File: src/rtl/sram_arb_2p.sv
// rtl/sram_arb_2p.sv - two-port round-robin arbiter/sequencer for a 1-cycle-latency single-port SRAM.
// Optional build macro SRAM_ARB_FIXED_PRIO_EN: port 0 always wins conflicts (no rr_ptr).
module sram_arb_2p #(
  parameter int DATA_W = 64,
  parameter int ADDR_W = 6
) (
  input  logic              clk,
  input  logic              rst_n,
  input  logic              req0_valid,
  output logic              req0_ready,
  input  logic              req0_we,
  input  logic [ADDR_W-1:0] req0_addr,
  input  logic [DATA_W-1:0] req0_wdata,
  output logic              rsp0_valid,
  output logic [DATA_W-1:0] rsp0_rdata,
  input  logic              req1_valid,
  output logic              req1_ready,
  input  logic              req1_we,
  input  logic [ADDR_W-1:0] req1_addr,
  input  logic [DATA_W-1:0] req1_wdata,
  output logic              rsp1_valid,
  output logic [DATA_W-1:0] rsp1_rdata,
  output logic              mem_we,
  output logic [ADDR_W-1:0] mem_addr,
  output logic [DATA_W-1:0] mem_din,
  input  logic [DATA_W-1:0] mem_dout
);

  logic       gnt0;
  logic       gnt1;
  logic [1:0] rd_pend_q;
  logic [1:0] rd_pend_d;

`ifndef SRAM_ARB_FIXED_PRIO_EN
  logic rr_ptr_q;
  logic rr_ptr_d;
`endif

  // Grants are masked by rst_n so the SRAM sees no access while reset is held.
  always_comb begin
    gnt0 = 1'b0;
    gnt1 = 1'b0;
    if (rst_n) begin
`ifdef SRAM_ARB_FIXED_PRIO_EN
      gnt0 = req0_valid;
      gnt1 = req1_valid & ~req0_valid;
`else
      if (req0_valid && req1_valid) begin
        gnt0 = ~rr_ptr_q;
        gnt1 = rr_ptr_q;
      end else begin
        gnt0 = req0_valid;
        gnt1 = req1_valid;
      end
`endif
    end
  end

  always_comb begin
    req0_ready = gnt0;
    req1_ready = gnt1;
    mem_we     = 1'b0;
    mem_addr   = '0;
    mem_din    = '0;
    if (gnt0) begin
      mem_we   = req0_we;
      mem_addr = req0_addr;
      mem_din  = req0_wdata;
    end else if (gnt1) begin
      mem_we   = req1_we;
      mem_addr = req1_addr;
      mem_din  = req1_wdata;
    end
  end

  always_comb begin
    rd_pend_d = {gnt1 & ~req1_we, gnt0 & ~req0_we};
  end

`ifndef SRAM_ARB_FIXED_PRIO_EN
  // The port just served loses the next conflict.
  always_comb begin
    rr_ptr_d = rr_ptr_q;
    if (gnt0) begin
      rr_ptr_d = 1'b1;
    end else if (gnt1) begin
      rr_ptr_d = 1'b0;
    end
  end

  always_ff @(posedge clk or negedge rst_n) begin
    if (!rst_n) begin
      rr_ptr_q <= 1'b0;
    end else begin
      rr_ptr_q <= rr_ptr_d;
    end
  end
`endif

  always_ff @(posedge clk or negedge rst_n) begin
    if (!rst_n) begin
      rd_pend_q <= 2'b00;
    end else begin
      rd_pend_q <= rd_pend_d;
    end
  end

  always_comb begin
    rsp0_valid = rd_pend_q[0];
    rsp1_valid = rd_pend_q[1];
    rsp0_rdata = rd_pend_q[0] ? mem_dout : '0;
    rsp1_rdata = rd_pend_q[1] ? mem_dout : '0;
  end

endmodule

File: config.mk
export PLATFORM = asap7
export DESIGN_NAME = sram_arb_2p
export DESIGN_NICKNAME = d
export VERILOG_FILES = /design/src/rtl/sram_arb_2p.sv
export SDC_FILE = /design/constraint.sdc
export NUM_CORES = 1
export LEC_CHECK = 0
export BUFFER_PORTS_ARGS = -buffer_cell BUFx4_ASAP7_75t_R
export CAP_MARGIN = 40
export CORE_MARGIN = 1.2
export CORE_UTILIZATION = 25
export CORNER = WC
export DETAILED_ROUTE_END_ITERATION = 7
export SYNTH_ARGS = -nofsm -noshare
export SYNTH_HDL_FRONTEND = slang
export SYNTH_SLANG_ARGS = --single-unit
export TNS_END_PERCENT = 20
File: constraint.sdc
# times in ps, capacitances in fF
create_clock -name clk -period 940 [get_ports clk]
set_clock_uncertainty 5 [all_clocks]
set_input_delay 94 -clock clk [delete_from_list [all_inputs] [get_ports clk]]
set_output_delay 94 -clock clk [all_outputs]
set_load 0.5 [all_outputs]
==> results of run 1 <==
-- cells in the final DEF, fill, tap and decap left out, drive strengths merged --
master	netlist	layout
AND2	202	202
AND3	2	2
AO21	1	1
AO32	71	71
BUF	116	421
DFFASRHQN	3	3
INV	6	6
NAND2	1	1
OA21	1	1
OAI21	1	1
TIEHI	1	3
-- final timing paths --
kind	to	depth (start not counted)	slack [ps]
min in group asynchronous	rd_pend_q[0]	2	179
hold reg to reg	rr_ptr_q	2	115
max in group asynchronous	rr_ptr_q	2	693
hold / removal	rd_pend_q[0]	3	64
setup / recovery	mem_din[47]	5	304
setup reg to reg	rd_pend_q[0]	2	622
-- tightest hold or removal path, delay by kind of cell --
family / cells / cell delay, ps
and+or+nand+nor: 1 / 21
buffers and inverters: 2 / 38
-- cell type report --
| type | count | share of cell area (%) |
|---|---|---|
| tie | 3 | 0.178 |
| multi-input combinational | 279 | 36.1 |
| clock buffer | 4 | 0.515 |
| inverter | 6 | 0.416 |
| sequential | 3 | 1.54 |
| tap | 92 | 3.64 |
| timing repair buffer | 417 | 57.6 |
-- where the power goes --
part           switching (mW)  internal, mW
Combinational          0.0166        0.0393
Sequential           0.000332       0.00243
Clock                 0.00155       0.00524
-- layer usage --
metal | vias up | track usage, % | wire length, um
M1 | 1920 | - | -
M2 | 2079 | 17.3 | 582
M3 | 531 | 16.4 | 711
M4 | 184 | 8.77 | 374
M5 | 0 | 5.86 | 212
M6 | 0 | 0 | 0
M7 | - | 0 | 0
-- registers in the layout (all words and copies together) (netlist names) --
name       count
rd_pend_q      2
rr_ptr_q       1
-- cells by family (layout without fill, tap and decap cells) --
family | after synthesis | in the layout | synth area share (%)
simple gates | 205 | 205 | 45.4
buf+inv | 122 | 427 | 29.9
compound gates | 74 | 74 | 21.7
flops | 3 | 3 | 2.87
other cells | 1 | 3 | 0.110
==> reports/qor.yml, run 1 <==
status: "finished clean"
finalSetupTns_ps: 0
worstPathMaxFanout: 39
portBuffers: 412
final_util_pct: 47.3
pwr_density_cell_nw_per_um2: 909
fin_area_sq_um: 73.6
area_growth_pct: 86.0
n_antenna_cell: 0
final_layout_size_suffix_gt1_share_pct: 88.2
cts-hold-fix-buffers: 0
startpoint: "rr_ptr_q"
cts_tree: "built"
placementRows: 46
first_global_vias: 4899
netlist_top_cells_area: "AND2x2 45%, AO32x1 21%, BUFx3 16%"
cpLargestDelayFamily: "buffers and inverters"
coreArea_sq_um: 156
path_clk_slew_ps: 15
place_ws_ps: 362
crit_buf_inv: 2
cpPeakStageDelay_ps: 126
r2r-start: "rr_ptr_q"
pin_count: 413
die_h_um: 15.0
cts_setup_buffers: 0
hpwlAfterDp_um: 1670
clock_latency_ps: 63
synthArstFlopShare_pct: 100
critical_path_arrival_ps: 537
avgSynthCellArea_sq_um: 0.0978
wl_per_cell_um: 2.34
cp_cell_sequence: "NAND2x2 -> AND2x2 -> BUFx2 -> AO32x1 -> BUFx4"
multi_input_area_sq_um: 26.6
ant_nets: 0
synth_area_leader_cell: "AND2x2"
drtIter0Drc: 136
wl_um: 1880
clock_path_buffers: 2
startpoint_type: "register"
synth_flop_cell: "DFFASRHQNx1"
yosysTopAreaCellShare_pct: 44.6
synthCells: 405
overflow: 0
synth_warnings: 1
place.gp.congestion: 0.567
slew_headroom_pct: 30.5
track_usage_pct: 9.68
die_area_sq_um: 225
rsz0062_at_grt: "no"
synthDistinctLibCells: 16
place_inst: 800
vias: 4714
setup_viol_count_final: 0
cp_slowest_cell: "BUFx2"
fin_crit_sh_pct: 67.7
crit_type: "register to output pin"
max-cap-violations: 0
hold_viol: 0
hp-class: "input port to register"
final_nets: 923
seq_area_frac_synth_pct: 2.87
final.setup.worst_slack_ps: 304
ctsRootBufferMaster: "BUFx4"
cts_resized: 0
postPlaceCellArea_sq_um: 73.3
fillCellCount: 853
clock-sinks: 3
ys_ff_latch: 3
period_needed_ps: 636
start_util_pct: 25.4
dieWidth_um: 15.0
drcViolationCount: 0
yosysMostFrequentCell: "AND2x2"
tightest_slew_ps: 223
grt_pass1_wl_um: 2780
endpoint_kind: "output pin"
leakage_nw: 1520
min-delay-start: "req0_we"
drt_first_pass_iters: 4
cts_buffers: 3
holdWs_ps: 64.1
synth_commonest_cells: "202 x AND2x2, 71 x AO32x1, 71 x BUFx3"
seq_area_sq_um: 1.14
fmax_mhz: 1570
fin_cells: 804
worstPathRequired_ps: 841
synth_area_sq_um: 39.6
grt_start_max_net_pins: 93
power.total_uw: 67.0
htreeDepth: 1
vias_per_cell: 5.86
peakVddDrop_v: 0.000221
slew_violations: 0
Note: power is estimated with default switching activity, not from simulation.
==> inputs of run 2 (changes only) <==
--- a/config.mk
+++ b/config.mk
@@ -11,6 +11,7 @@
 export CORE_UTILIZATION = 25
 export CORNER = WC
 export DETAILED_ROUTE_END_ITERATION = 7
+export PLACE_DENSITY = 0.67
 export SYNTH_ARGS = -nofsm -noshare
 export SYNTH_HDL_FRONTEND = slang
 export SYNTH_SLANG_ARGS = --single-unit
==> constraint.sdc (replaced) <==
# times in ps, capacitances in fF
create_clock -name clk -period 570 [get_ports clk]
set_clock_uncertainty 5 [all_clocks]
set_input_delay 57 -clock clk [delete_from_list [all_inputs] [get_ports clk]]
set_output_delay 57 -clock clk [all_outputs]
set_load 0.5 [all_outputs]
==> run 2 against run 1 <==
Effect of this change:
- clock power rose by 65%
- non-clock buffer count rose by 4
- design area rose by 1.1%
- global-route usage rose by 0.24 points
- core utilization rose by 0.51 points
- critical path depth fell by 1
- combinational power rose by 66%
- sequential share of layout area barely moved
- hold slack got worse by 52 ps
==> reports/qor.yml, run 2 (synthesis results as in run 1) <==
status: "finished clean"  # unchanged
ctsRootBufferMaster: "BUFx4"  # unchanged
rsz0062_at_grt: "no"  # unchanged
final_cell_mix: "415 x BUFx4, 202 x AND2x2, 71 x AO32x1"  # unchanged
placementRows: 46  # unchanged
reg_top3: "rd_pend_q (2), rr_ptr_q (1)"  # unchanged
m2_usage_pct: 19.1  # was 17.3%
track_usage_pct: 9.92  # was 9.68%
final_nets: 927  # was 923
worstPathMaxFanout: 55  # was 39
max-cap-violations: 0  # unchanged
htreeDepth: 1  # unchanged
place.gp.congestion: 0.607  # was 0.567
slew_violations: 0  # unchanged
clock_path_buffers: 2  # unchanged
period_needed_ps: 510
rrSetupSlack_ps: 298  # was 622 ps
drtIter0Drc: 69  # was 136
portBuffers: 412  # unchanged
cts_setup_buffers: 0  # unchanged
first_global_vias: 4924  # was 4899
fin_crit_sh_pct: 89.5
fillCellCount: 845  # was 853
tightest_slew_ps: 150  # was 223 ps
holdWs_ps: 12.2  # was 64.1 ps
path_clk_slew_ps: 16  # was 15 ps
setup_viol_count_final: 0  # unchanged
use_m3_pct: 17.4  # was 16.4%
cp_cell_sequence: "OA21x2 -> BUFx6f -> AO32x1 -> BUFx4"  # was NAND2x2 -> AND2x2 -> BUFx2 -> AO32x1 -> BUFx4
cpPeakStageDelay_ps: 110  # was 126 ps
ant_nets: 0  # unchanged
slew_headroom_pct: 53.1  # was 30.5%
drcViolationCount: 0  # unchanged
wl_per_cell_um: 2.40  # was 2.34 um
place_inst: 804  # was 800
leakage_nw: 1540  # was 1520 nW
die_area_sq_um: 225  # unchanged
grt.busiest_layer: "M2"  # unchanged
area_growth_pct: 88.0  # was 86.0%
largest_register: "rd_pend_q"  # unchanged
largest_register_ffs: 2  # unchanged
vias: 4981  # was 4714
drt_first_pass_iters: 3  # was 4
clock_latency_ps: 63  # about the same
grt_pass1_wl_um: 2860  # was 2780 um
critical_path_arrival_ps: 448  # was 537 ps
wl_um: 1940  # was 1880 um
cts_tree: "built"  # unchanged
n_antenna_cell: 0  # unchanged
startpoint_type: "register"  # unchanged
hp-class: "input port to async pin"  # was input port to register
ff2ff_path_depth: 2  # unchanged
r2r-start: "rr_ptr_q"  # unchanged
cts_resized: 0  # unchanged
final_layout_size_suffix_gt1_share_pct: 88.3  # was 88.2%
dieWidth_um: 15.0  # unchanged
start_util_pct: 25.4  # unchanged
cts_buffers: 3  # unchanged
rr_endpoint: "rd_pend_q[0]"  # unchanged
fmax_mhz: 1960
finalSetupTns_ps: 0  # unchanged
endpoint_kind: "output pin"  # unchanged
pwr_density_cell_nw_per_um2: 1490  # was 909 nW/um^2
hpwlAfterDp_um: 1710  # was 1670 um
vias_per_cell: 6.16  # was 5.86
fin_cells: 808  # was 804
peakVddDrop_v: 0.000566  # was 0.000221 V
pin_count: 413  # unchanged
cp_slowest_cell: "DFFASRHQNx1"  # was BUFx2
use_m4_pct: 6.56  # was 8.77%
final_common_cell: "BUFx4"  # unchanged
overflow: 0  # unchanged
die_h_um: 15.0  # unchanged
grt_start_max_net_pins: 56  # was 93
clock-sinks: 3  # unchanged
cts-hold-fix-buffers: 0  # unchanged
hold_viol: 0  # unchanged
worstPathRequired_ps: 508  # was 841 ps
coreArea_sq_um: 156  # unchanged
crit_type: "register to output pin"  # unchanged
run 2: cell types whose count changed in the layout (fill, tap and decap cells not counted), sizes merged:
cell / delta
BUF: +4
run 2: worst max-delay path by stage:
stage                        to  slack, ps  cells past startpoint  startpoint
floorplan           mem_addr[5]        214                      5    rr_ptr_q
global placement    mem_din[15]        144                      4    rr_ptr_q
detailed placement  mem_din[44]        139                      5    rr_ptr_q
CTS                 mem_din[36]         69                      5    rr_ptr_q
global route        mem_din[15]         46                      4    rr_ptr_q
finish              mem_addr[4]         60                      4    rr_ptr_q
run 2: worst max-delay path: cells and delay by family (launching register included):
family,cells,cell delay [ps]
compound gates,2,148
buf+inv,2,102
flops,1,110
run 2: cell type report:
type | count | area, sq um | area share (%)
Inverter | 6 | 0.306 | 0.411
Tap cell | 92 | 2.68 | 3.60
Multi-Input combinational cell | 279 | 26.6 | 35.7
Sequential cell | 3 | 1.14 | 1.53
Tie cell | 3 | 0.131 | 0.176
Clock buffer | 4 | 0.379 | 0.509
Timing Repair Buffer | 421 | 43.2 | 58.1
run 2: metrics by stage:
step                      worst slack [ps]  power (mW)  cell area (sq um)  utilization (%)
after floorplan                        214      0.0595               39.7                -
after global placement                 144      0.0997               74.1             47.6
after detailed placement               139       0.100               74.1             47.6
after CTS                             69.5       0.112               74.4             47.8
after global routing                  45.8       0.116               74.4             47.8
final                                 59.9       0.111               74.4             47.8
run 2: routing by layer:
layer  vias up  part of all wire [%]  wire, um
M7           -                     0         0
M1        1928                     -         -
M2        2334                    32       627
M3         526                    40       771
M4         193                    17       321
M5           0                    11       215
M6           0                     0         0
run 2: power breakdown:
| part | total, mW | switching, mW | internal, mW |
|---|---|---|---|
| clock network | 0.0112 | 0.00259 | 0.00864 |
| logic | 0.0954 | 0.0283 | 0.0656 |
| registers | 0.00452 | 0.000496 | 0.00401 |
